File: src/rtl/line_raster.sv
`default_nettype none
// =============================================================================
// Module   : line_raster
// Purpose  : Bresenham line rasteriser emitting one pixel per handshake on a
//            back-pressured stream. Define LINE_RASTER_CLIP_EN for clipping.
// Revision : 1.0 - initial release
// =============================================================================
module line_raster #(
    parameter int X_W      = 8,
    parameter int Y_W      = 7,
    parameter int LEN_W    = 8,
    parameter int COLOR_W  = 3,
    parameter int SCREEN_W = 160,
    parameter int SCREEN_H = 120
) (
    input  logic               clk,
    input  logic               rst,
    input  logic               cmd_valid,
    output logic               cmd_ready,
    input  logic [X_W-1:0]     cmd_x0,
    input  logic [Y_W-1:0]     cmd_y0,
    input  logic [LEN_W-1:0]   cmd_dx,
    input  logic [LEN_W-1:0]   cmd_dy,
    input  logic [COLOR_W-1:0] cmd_color,
    output logic               pix_valid,
    input  logic               pix_ready,
    output logic [X_W-1:0]     pix_x,
    output logic [Y_W-1:0]     pix_y,
    output logic [COLOR_W-1:0] pix_color,
    output logic               busy,
    output logic               done
);

    localparam int XI_W  = X_W + 2;
    localparam int YI_W  = Y_W + 2;
    localparam int ERR_W = LEN_W + 3;
    localparam int E2_W  = LEN_W + 4;
    localparam int CNT_W = LEN_W + 1;

    if (SCREEN_W < 1 || SCREEN_H < 1) begin : g_bad_screen
        $error("line_raster: SCREEN_W and SCREEN_H must be positive");
    end

`ifdef LINE_RASTER_CLIP_EN
    localparam logic signed [XI_W-1:0] C_SCR_W = XI_W'(SCREEN_W);
    localparam logic signed [YI_W-1:0] C_SCR_H = YI_W'(SCREEN_H);
`endif

    typedef enum logic [1:0] {
        S_IDLE  = 2'd0,
        S_SETUP = 2'd1,
        S_DRAW  = 2'd2
    } state_t;

    state_t                   state_q, state_d;
    logic signed [XI_W-1:0]   x_q, x_d;
    logic signed [YI_W-1:0]   y_q, y_d;
    logic [LEN_W-1:0]         dx_q, dx_d;
    logic [LEN_W-1:0]         dy_q, dy_d;
    logic [COLOR_W-1:0]       color_q, color_d;
    logic [LEN_W:0]           adx_q, adx_d;
    logic [LEN_W:0]           ady_q, ady_d;
    logic                     sx_neg_q, sx_neg_d;
    logic                     sy_neg_q, sy_neg_d;
    logic signed [ERR_W-1:0]  err_q, err_d;
    logic [CNT_W-1:0]         cnt_q, cnt_d;
    logic                     pix_valid_q, pix_valid_d;
    logic [X_W-1:0]           pix_x_q, pix_x_d;
    logic [Y_W-1:0]           pix_y_q, pix_y_d;
    logic                     done_q, done_d;

    logic signed [LEN_W:0]    dx_ext, dy_ext;
    logic [LEN_W:0]           abs_dx, abs_dy;
    logic signed [E2_W-1:0]   e2, neg_ady, adx_s;
    logic signed [ERR_W-1:0]  err_step;
    logic signed [XI_W-1:0]   x_step;
    logic signed [YI_W-1:0]   y_step;
    logic                     step_x, step_y, offscreen, out_free;

    // Bresenham step terms for the pixel currently held by the iterator
    always_comb begin
        dx_ext   = {dx_q[LEN_W-1], dx_q};
        dy_ext   = {dy_q[LEN_W-1], dy_q};
        abs_dx   = dx_q[LEN_W-1] ? $unsigned(-dx_ext) : $unsigned(dx_ext);
        abs_dy   = dy_q[LEN_W-1] ? $unsigned(-dy_ext) : $unsigned(dy_ext);
        e2       = {err_q, 1'b0};
        neg_ady  = -$signed({3'b000, ady_q});
        adx_s    = $signed({3'b000, adx_q});
        step_x   = (e2 > neg_ady);
        step_y   = (e2 < adx_s);
        err_step = err_q;
        if (step_x) begin
            err_step = err_step - $signed({2'b00, ady_q});
        end
        if (step_y) begin
            err_step = err_step + $signed({2'b00, adx_q});
        end
        x_step   = sx_neg_q ? (x_q - XI_W'(1)) : (x_q + XI_W'(1));
        y_step   = sy_neg_q ? (y_q - YI_W'(1)) : (y_q + YI_W'(1));
`ifdef LINE_RASTER_CLIP_EN
        offscreen = x_q[XI_W-1] || (x_q >= C_SCR_W) ||
                    y_q[YI_W-1] || (y_q >= C_SCR_H);
`else
        offscreen = 1'b0;
`endif
        out_free = !pix_valid_q || pix_ready;
    end

    always_comb begin
        state_d     = state_q;
        x_d         = x_q;
        y_d         = y_q;
        dx_d        = dx_q;
        dy_d        = dy_q;
        color_d     = color_q;
        adx_d       = adx_q;
        ady_d       = ady_q;
        sx_neg_d    = sx_neg_q;
        sy_neg_d    = sy_neg_q;
        err_d       = err_q;
        cnt_d       = cnt_q;
        pix_valid_d = pix_valid_q;
        pix_x_d     = pix_x_q;
        pix_y_d     = pix_y_q;
        done_d      = 1'b0;

        case (state_q)
            S_IDLE: begin
                if (cmd_valid) begin
                    x_d     = {2'b00, cmd_x0};
                    y_d     = {2'b00, cmd_y0};
                    dx_d    = cmd_dx;
                    dy_d    = cmd_dy;
                    color_d = cmd_color;
                    state_d = S_SETUP;
                end
            end
            S_SETUP: begin
                adx_d    = abs_dx;
                ady_d    = abs_dy;
                sx_neg_d = dx_q[LEN_W-1];
                sy_neg_d = dy_q[LEN_W-1];
                err_d    = $signed({2'b00, abs_dx}) - $signed({2'b00, abs_dy});
                cnt_d    = ((abs_dx > abs_dy) ? abs_dx : abs_dy) + CNT_W'(1);
                state_d  = S_DRAW;
            end
            S_DRAW: begin
                if (pix_valid_q && pix_ready) begin
                    pix_valid_d = 1'b0;
                end
                // Iterator feeds the output register; clipped pixels bypass it
                if ((cnt_q != '0) && (offscreen || out_free)) begin
                    if (!offscreen) begin
                        pix_valid_d = 1'b1;
                        pix_x_d     = x_q[X_W-1:0];
                        pix_y_d     = y_q[Y_W-1:0];
                    end
                    if (step_x) begin
                        x_d = x_step;
                    end
                    if (step_y) begin
                        y_d = y_step;
                    end
                    err_d = err_step;
                    cnt_d = cnt_q - CNT_W'(1);
                end
                if ((cnt_d == '0) && !pix_valid_d) begin
                    state_d = S_IDLE;
                    done_d  = 1'b1;
                end
            end
            default: begin
                state_d = S_IDLE;
            end
        endcase
    end

    always_ff @(posedge clk or posedge rst) begin
        if (rst) begin
            state_q     <= S_IDLE;
            x_q         <= '0;
            y_q         <= '0;
            dx_q        <= '0;
            dy_q        <= '0;
            color_q     <= '0;
            adx_q       <= '0;
            ady_q       <= '0;
            sx_neg_q    <= 1'b0;
            sy_neg_q    <= 1'b0;
            err_q       <= '0;
            cnt_q       <= '0;
            pix_valid_q <= 1'b0;
            pix_x_q     <= '0;
            pix_y_q     <= '0;
            done_q      <= 1'b0;
        end else begin
            state_q     <= state_d;
            x_q         <= x_d;
            y_q         <= y_d;
            dx_q        <= dx_d;
            dy_q        <= dy_d;
            color_q     <= color_d;
            adx_q       <= adx_d;
            ady_q       <= ady_d;
            sx_neg_q    <= sx_neg_d;
            sy_neg_q    <= sy_neg_d;
            err_q       <= err_d;
            cnt_q       <= cnt_d;
            pix_valid_q <= pix_valid_d;
            pix_x_q     <= pix_x_d;
            pix_y_q     <= pix_y_d;
            done_q      <= done_d;
        end
    end

    assign cmd_ready = (state_q == S_IDLE);
    assign busy      = (state_q != S_IDLE);
    assign done      = done_q;
    assign pix_valid = pix_valid_q;
    assign pix_x     = pix_x_q;
    assign pix_y     = pix_y_q;
    assign pix_color = color_q;

endmodule
`default_nettype wire

File: config.mk
export PLATFORM = asap7
export DESIGN_NAME = line_raster
export DESIGN_NICKNAME = d
export VERILOG_FILES = /design/src/rtl/line_raster.sv
export SDC_FILE = /design/constraint.sdc
export NUM_CORES = 1
export LEC_CHECK = 0
export ABC_AREA = 1
export BUFFER_PORTS_ARGS = -buffer_cell BUFx3_ASAP7_75t_R
export CAP_MARGIN = 20
export CORE_ASPECT_RATIO = 2
export CORE_MARGIN = 1.5
export CORE_UTILIZATION = 62
export CORNER = TC
export DETAILED_ROUTE_END_ITERATION = 12
export PLACE_DENSITY = 0.89
export REMOVE_ABC_BUFFERS = 1
export SETUP_SLACK_MARGIN = 40.0
export SYNTH_ARGS = -nofsm -noshare
export SYNTH_HDL_FRONTEND = slang
export SYNTH_SLANG_ARGS = --single-unit
File: constraint.sdc
# times in ps, capacitances in fF
create_clock -name clk -period 740 [get_ports clk]
set_input_delay 0 -clock clk [delete_from_list [all_inputs] [get_ports clk]]
set_output_delay 0 -clock clk [all_outputs]
set_load 2 [all_outputs]
==> flow_summary.yaml, run 1 <==
cts:
  post-cts-setup-buffers: 0
  cts_buffers: 9
  postCtsHoldBufs: 110
  ctsResizeCount: 0
  root_buffer: "BUFx4"
  clk_pin_slew_ps: 27
  cts_buffer_depth: 2
  cts_tree: "built"
  clk_latency_ps: 67
  h-tree-depth: 3
  clkSinkCount: 91
yosys:
  synth-seq-area-share_pct: 30.65
  async_flop_share_pct: 100.0
  synth_comb_area_leader: "simple AND/OR/NAND/NOR gates"
  ys_ff_latch: 91
  synth-main-ff-cell: "DFFASRHQNx1"
  synthSimpleGateAreaFrac_pct: 27.78
  post-synth-top-count-cell: "INVx1"
  ys_types: 36
  syn_area_per_cell_um2: 0.1217
  yosys.area_share.adder_pct: 2.047
  yosys.area.top_type: "DFFASRHQNx1"
  synth_area_um2: 112.6
  ys_warn_count: 1
  synthTopCellsByArea: "DFFASRHQNx1 (31%), AO21x1 (8.9%), NOR2x1 (8.4%)"
  synth_compound_area_share_pct: 22.94
  synthXorXnorAreaFrac_pct: 7.863
  synth_cells: 925
  synth_common_cells: "INVx1 (144), AO21x1 (115), NOR2x1 (108)"
  synth.top_cell.area_share_pct: 30.65
global_route:
  first_global_vias: 8626
  grt_usage_pct: 11.81
  grt_pass1_wl_um: 4187
  grt_max_degree: 69
  overflow: 0
critical_path:
  r2r-start: "dy_q[7]"
  crit_slowest_cell: "DFFASRHQNx1"
  regToRegSetupSlack_ps: 107
  critPathTopFamily: "simple AND/OR/NAND/NOR gates"
  r2r_cells: 20
  cp_num_buf_inv: 3
  rr_endpoint: "cnt_q[6]"
  crit_fanout: 8
  slowest_delay_ps: 94
  cp-start-kind: "register"
  crit_chain: "INVx1 > OA21x2 > AOI22x1 > FAx1 > INVx1 > NAND2x1 > NAND2x1 > NAND2x1 > NOR2x1 > AOI21x1 > OAI21x1 > NAND2x2 > NOR2x1 > OAI21x1 > NOR3x1 > NAND3x1 > INVx1 > NAND2x1 > NAND2x1 > AOI21x1"
  required_ps: 788
  cp.arrival_ps: 681
  cp-end-kind: "register"
  crit_type: "reg2reg"
  crit_top_cell: "NAND2x1"
min_path:
  whs_path_depth: 5
  min_to: "x_q[2]"
  hold_path_startpoint: "cmd_x0[2]"
  hold_path.class: "in2reg"
finish:
  area_delta_synth_final_pct: 18.25
  fin_area_um2: 133.1
  antenna_cells: 0
  nets: 1215
  layout-drive-gt1-share_pct: 31.00
floorplan:
  placeableCoreArea_um2: 179.6
  dieArea_um2: 276.3
  ios: 60
  die-width_um: 12.53
  num_rows: 70
  start_util_pct: 62.66
  die_h_um: 22.05
detailed_routing:
  ant_nets: 0
  via_per_inst: 6.887
  wl_per_cell_um: 2.045
  detail_route.first_pass.iterations: 4
  drc: 0
  drt-initial-drc-count: 225
  vias: 9029
  wl_um: 2681
timing:
  fin_skew_ps: 4.959
  fmax_mhz: 1579
  period_minus_slack_ps: 633.2
  fin_tns_setup_ps: 0
  relSlewSlack_pct: 20.75
  grt_setup_unrepaired: "no"
  worstMarginPinSlew_ps: 253.6
  min_period_over_period_pct: 85.56
  slew_viol_final: 0
  setup_viol: 0
  final_hold_viol_count: 0
status:
  outcome: "complete, no violations"
run:
  maxCapViolations: 0
placed_design:
  place_area_um2: 123.1
  gp_congestion: 0.6133
  hpwlAfterDp_um: 1819
  io_buffers: 59
## registers in the layout (all words and copies together) (netlist names)
| register | cells |
|---|---|
| adx_q | 8 |
| ady_q | 8 |
| cnt_q | 9 |
| done | 1 |
| dx_q | 8 |
| dy_q | 8 |
| err_q | 11 |
| pix_color | 3 |
| pix_valid | 1 |
| pix_x | 8 |
| pix_y | 7 |
| state_q | 2 |
| sx_neg_q | 1 |
| sy_neg_q | 1 |
| x_q | 8 |
| y_q | 7 |
## per-stage QoR
stage | hold slack [ps] | setup WS [ps] | utilization (%) | std cells
6_report | 1.805 | 106.8 | 74.10 | 1311
5_1_grt | 0.2932 | 97.89 | 74.10 | 1311
4_1_cts | 0.09214 | 122.9 | 73.94 | 1307
3_5_place_dp | 16.04 | 124.1 | 68.52 | 1182
3_3_place_gp | 15.99 | 141.1 | 68.52 | 1182
2_1_floorplan | 7.906 | 121.4 | - | 976
## logic make-up (layout without fill, tap and decap cells)
group                    Yosys count  after routing
AND/OR/NAND/NOR                  330            330
buffers and inverters            186            342
XOR/XNOR                          55             55
adder cells (fa/ha/maj)           12             12
AO/OA/AOI/OAI                    250            250
other                              1             91
flip-flops                        91             91
## worst min-delay path: stages
cell and delay (ps):
BUFx2 15, BUFx3 16, BUFx2 17, AO21x1 19, AO21x1 19
## layout by cell type (no fill, tap or decap), types with 6 or more instances in the layout
cell type	Yosys	routed
NAND2x1	81	81
OR3x1	12	12
AND2x2	54	54
BUFx3	6	66
AND3x1	34	34
AOI22x1	10	10
AO21x1	115	115
OA21x2	33	33
OAI21x1	36	36
FAx1	10	10
AOI21x1	40	40
DFFASRHQNx1	91	91
NAND2x2	7	7
XOR2x2	35	35
NAND3x1	12	12
XNOR2x2	18	18
BUFx2	28	114
NOR2x1	108	108
TIEHIx1	1	91
OR2x2	6	6
BUFx4	0	9
NOR3x1	8	8
INVx1	144	143
## area by class of cell
type                       instances  area (um^2)
tap                              140        4.082
sequential                        91        34.50
inverter                         147        6.503
multi-input combinational        647        68.25
clock buffer                      12        1.443
timing repair buffer             180        14.08
tie                               91        3.980
fill                             764        46.52
clock inverter                     3       0.2624
## how the worst max path moves through the flow
stage	start	endpoint	slack, ps	cells after the start
2_1_floorplan	ady_q[0]	err_q[8]	121	18
3_3_place_gp	ady_q[0]	err_q[5]	141	17
3_5_place_dp	ady_q[0]	err_q[8]	124	18
4_1_cts	ady_q[0]	err_q[8]	123	18
5_1_grt	ady_q[0]	err_q[8]	98	18
6_report	dy_q[7]	cnt_q[6]	107	20
## per-layer routing
metal / global-route usage [%] / wire length (um) / vias up
M7: 0 / 0 / -
M6: 0 / 0 / 0
M5: 3.559 / 112 / 0
M4: 2.081 / 237 / 100
M3: 29.86 / 1636 / 713
M2: 20.55 / 695 / 4901
M1: - / - / 3315
Power of run 1 is not shown: default switching activity piles up to over one toggle a cycle in this logic, so the estimate is an artifact.
==> run 2, diff against run 1 <==
==> constraint.sdc (replaced) <==
# times in ps, capacitances in fF
create_clock -name clk -period 740 [get_ports clk]
set_input_delay 222 -clock clk [delete_from_list [all_inputs] [get_ports clk]]
set_output_delay 222 -clock clk [all_outputs]
set_load 2 [all_outputs]
==> flow_summary.yaml, run 2 (synthesis results as in run 1) <==
timing:
  grt_setup_unrepaired: "no"
  relSlewSlack_pct: 34.32
  fin_tns_setup_ps: 0
  fin_skew_ps: 5.111
  slew_viol_final: 0
  worstMarginPinSlew_ps: 210.2
  holdWs_ps: 69.29
  setup_viol: 0
  min_period_over_period_pct: 83.42
  fmax_mhz: 1620
  final_hold_viol_count: 0
  period_minus_slack_ps: 617.3
critical_path:
  crit_chain: "NAND2x2 > NOR2x2 > NAND2x2 > INVx2 > OAI21x1 > NOR2x1 > AND2x4 > INVx2 > AOI21x1 > OAI21x1 > BUFx3 > NAND2x1 > OAI21x1 > INVx1 > NAND2x1 > AND2x2 > INVx1 > OAI21x1 > INVx1 > AND2x2 > OAI21x1 > NAND2x1 > AOI21x1"
  cp.arrival_ps: 667
  crit_fanout: 13
  critPathTopFamily: "simple AND/OR/NAND/NOR gates"
  cp-start-kind: "register"
  cp-end-kind: "register"
  crit_type: "reg2reg"
  required_ps: 790
  crit_slowest_cell: "DFFASRHQNx1"
  cp_num_buf_inv: 6
  crit_top_cell: "OAI21x1"
  slowest_delay_ps: 98
cts:
  postCtsHoldBufs: 0
  cts_buffers: 9
  clk_pin_slew_ps: 27
  clkSinkCount: 91
  root_buffer: "BUFx4"
  cts_buffer_depth: 2
  cts_tree: "built"
  ctsResizeCount: 0
  h-tree-depth: 3
  clk_latency_ps: 67
  post-cts-setup-buffers: 0
detailed_routing:
  vias: 7973
  wl_um: 2246
  detail_route.first_pass.iterations: 4
  drc: 0
  dr_wl_m3_um: 1419
  wl_m2_um: 595
  wl_per_cell_um: 1.873
  ant_nets: 0
  drt-initial-drc-count: 173
  via_per_inst: 6.650
  wl_m4_um: 156
placed_design:
  io_buffers: 59
  hpwlAfterDp_um: 1834
  gp_congestion: 0.6131
  place_area_um2: 123.2
floorplan:
  dieArea_um2: 276.3
  start_util_pct: 62.66
  die_h_um: 22.05
  num_rows: 70
  placeableCoreArea_um2: 179.6
  die-width_um: 12.53
  ios: 60
finish:
  final_cell_mix: "INVx1 (143), AO21x1 (115), NOR2x1 (108)"
  largest-register: "err_q"
  multi_input_area_um2: 68.25
  antenna_cells: 0
  top_regs: "err_q x11, cnt_q x9"
  largest_reg_flops: 11
  fin_area_um2: 125.2
  area_delta_synth_final_pct: 11.26
  fillers: 931
  nets: 1102
  layout-drive-gt1-share_pct: 23.70
  regArea_um2: 34.50
  layout_commonest_cell: "INVx1"
min_path:
  hold_path.class: "reg2reg"
global_route:
  grt_pass1_wl_um: 3624
  grt_max_degree: 66
  first_global_vias: 7791
  overflow: 0
  grt_usage_pct: 10.23
status:
  outcome: "complete, no violations"
run:
  maxCapViolations: 0
[run 2: cell count changes in the layout (fill, tap and decap cells not counted)]
cell | previous run | this run
BUFx10 | 0 | 2
BUFx2 | 114 | 0
BUFx3 | 66 | 67
BUFx8 | 3 | 1
CKINVDCx5p33 | 0 | 1
INVx3 | 2 | 3
INVx5 | 1 | 0
[run 2: final timing paths]
kind	slack (ps)	end	cells after the start	startpoint
setup / recovery	123	err_q[8]	23	ady_q[0]
hold / removal	69	pix_y[5]	2	pix_y[5]
setup reg to reg	123	err_q[8]	23	ady_q[0]
hold reg to reg	69	pix_y[5]	2	pix_y[5]
max in group asynchronous	409	err_q[9]	3	rst
min in group asynchronous	188	pix_color[1]	2	rst
[run 2: per-layer routing]
metal | up-vias | global-route usage (%) | share of wire [%]
M1 | 3089 | - | -
M2 | 4413 | 16.94 | 26
M3 | 408 | 26.62 | 63
M4 | 63 | 1.860 | 6.9
M5 | 0 | 2.879 | 3.4
M6 | 0 | 0 | 0
M7 | - | 0 | 0
[run 2: layout make-up]
class                   instances  area share, %
multi-input cells             647          54.50
tie cells                      91          3.178
flip-flops and latches         91          27.55
well taps                     140          3.260
repair buffers                 67          4.680
clock buffers                  12          1.199
inverters                     147          5.193
clock inverters                 4         0.4424
[run 2: metrics by stage]
stage	setup WS (ps)	cells	util (%)
6_report	122.7	1199	69.72
5_1_grt	103.3	1199	69.72
4_1_cts	129.0	1199	69.72
3_5_place_dp	130.6	1183	68.57
3_3_place_gp	138.7	1183	68.57
2_1_floorplan	121.4	976	-
[run 2: worst min-delay path, delay by kind of cell (launching register included)]
| kind | cells | cell delay [ps] |
|---|---|---|
| compound gates | 1 | 21 |
| buf+inv | 1 | 11 |
| flops | 1 | 56 |
Power of run 2 is left out for the same reason.
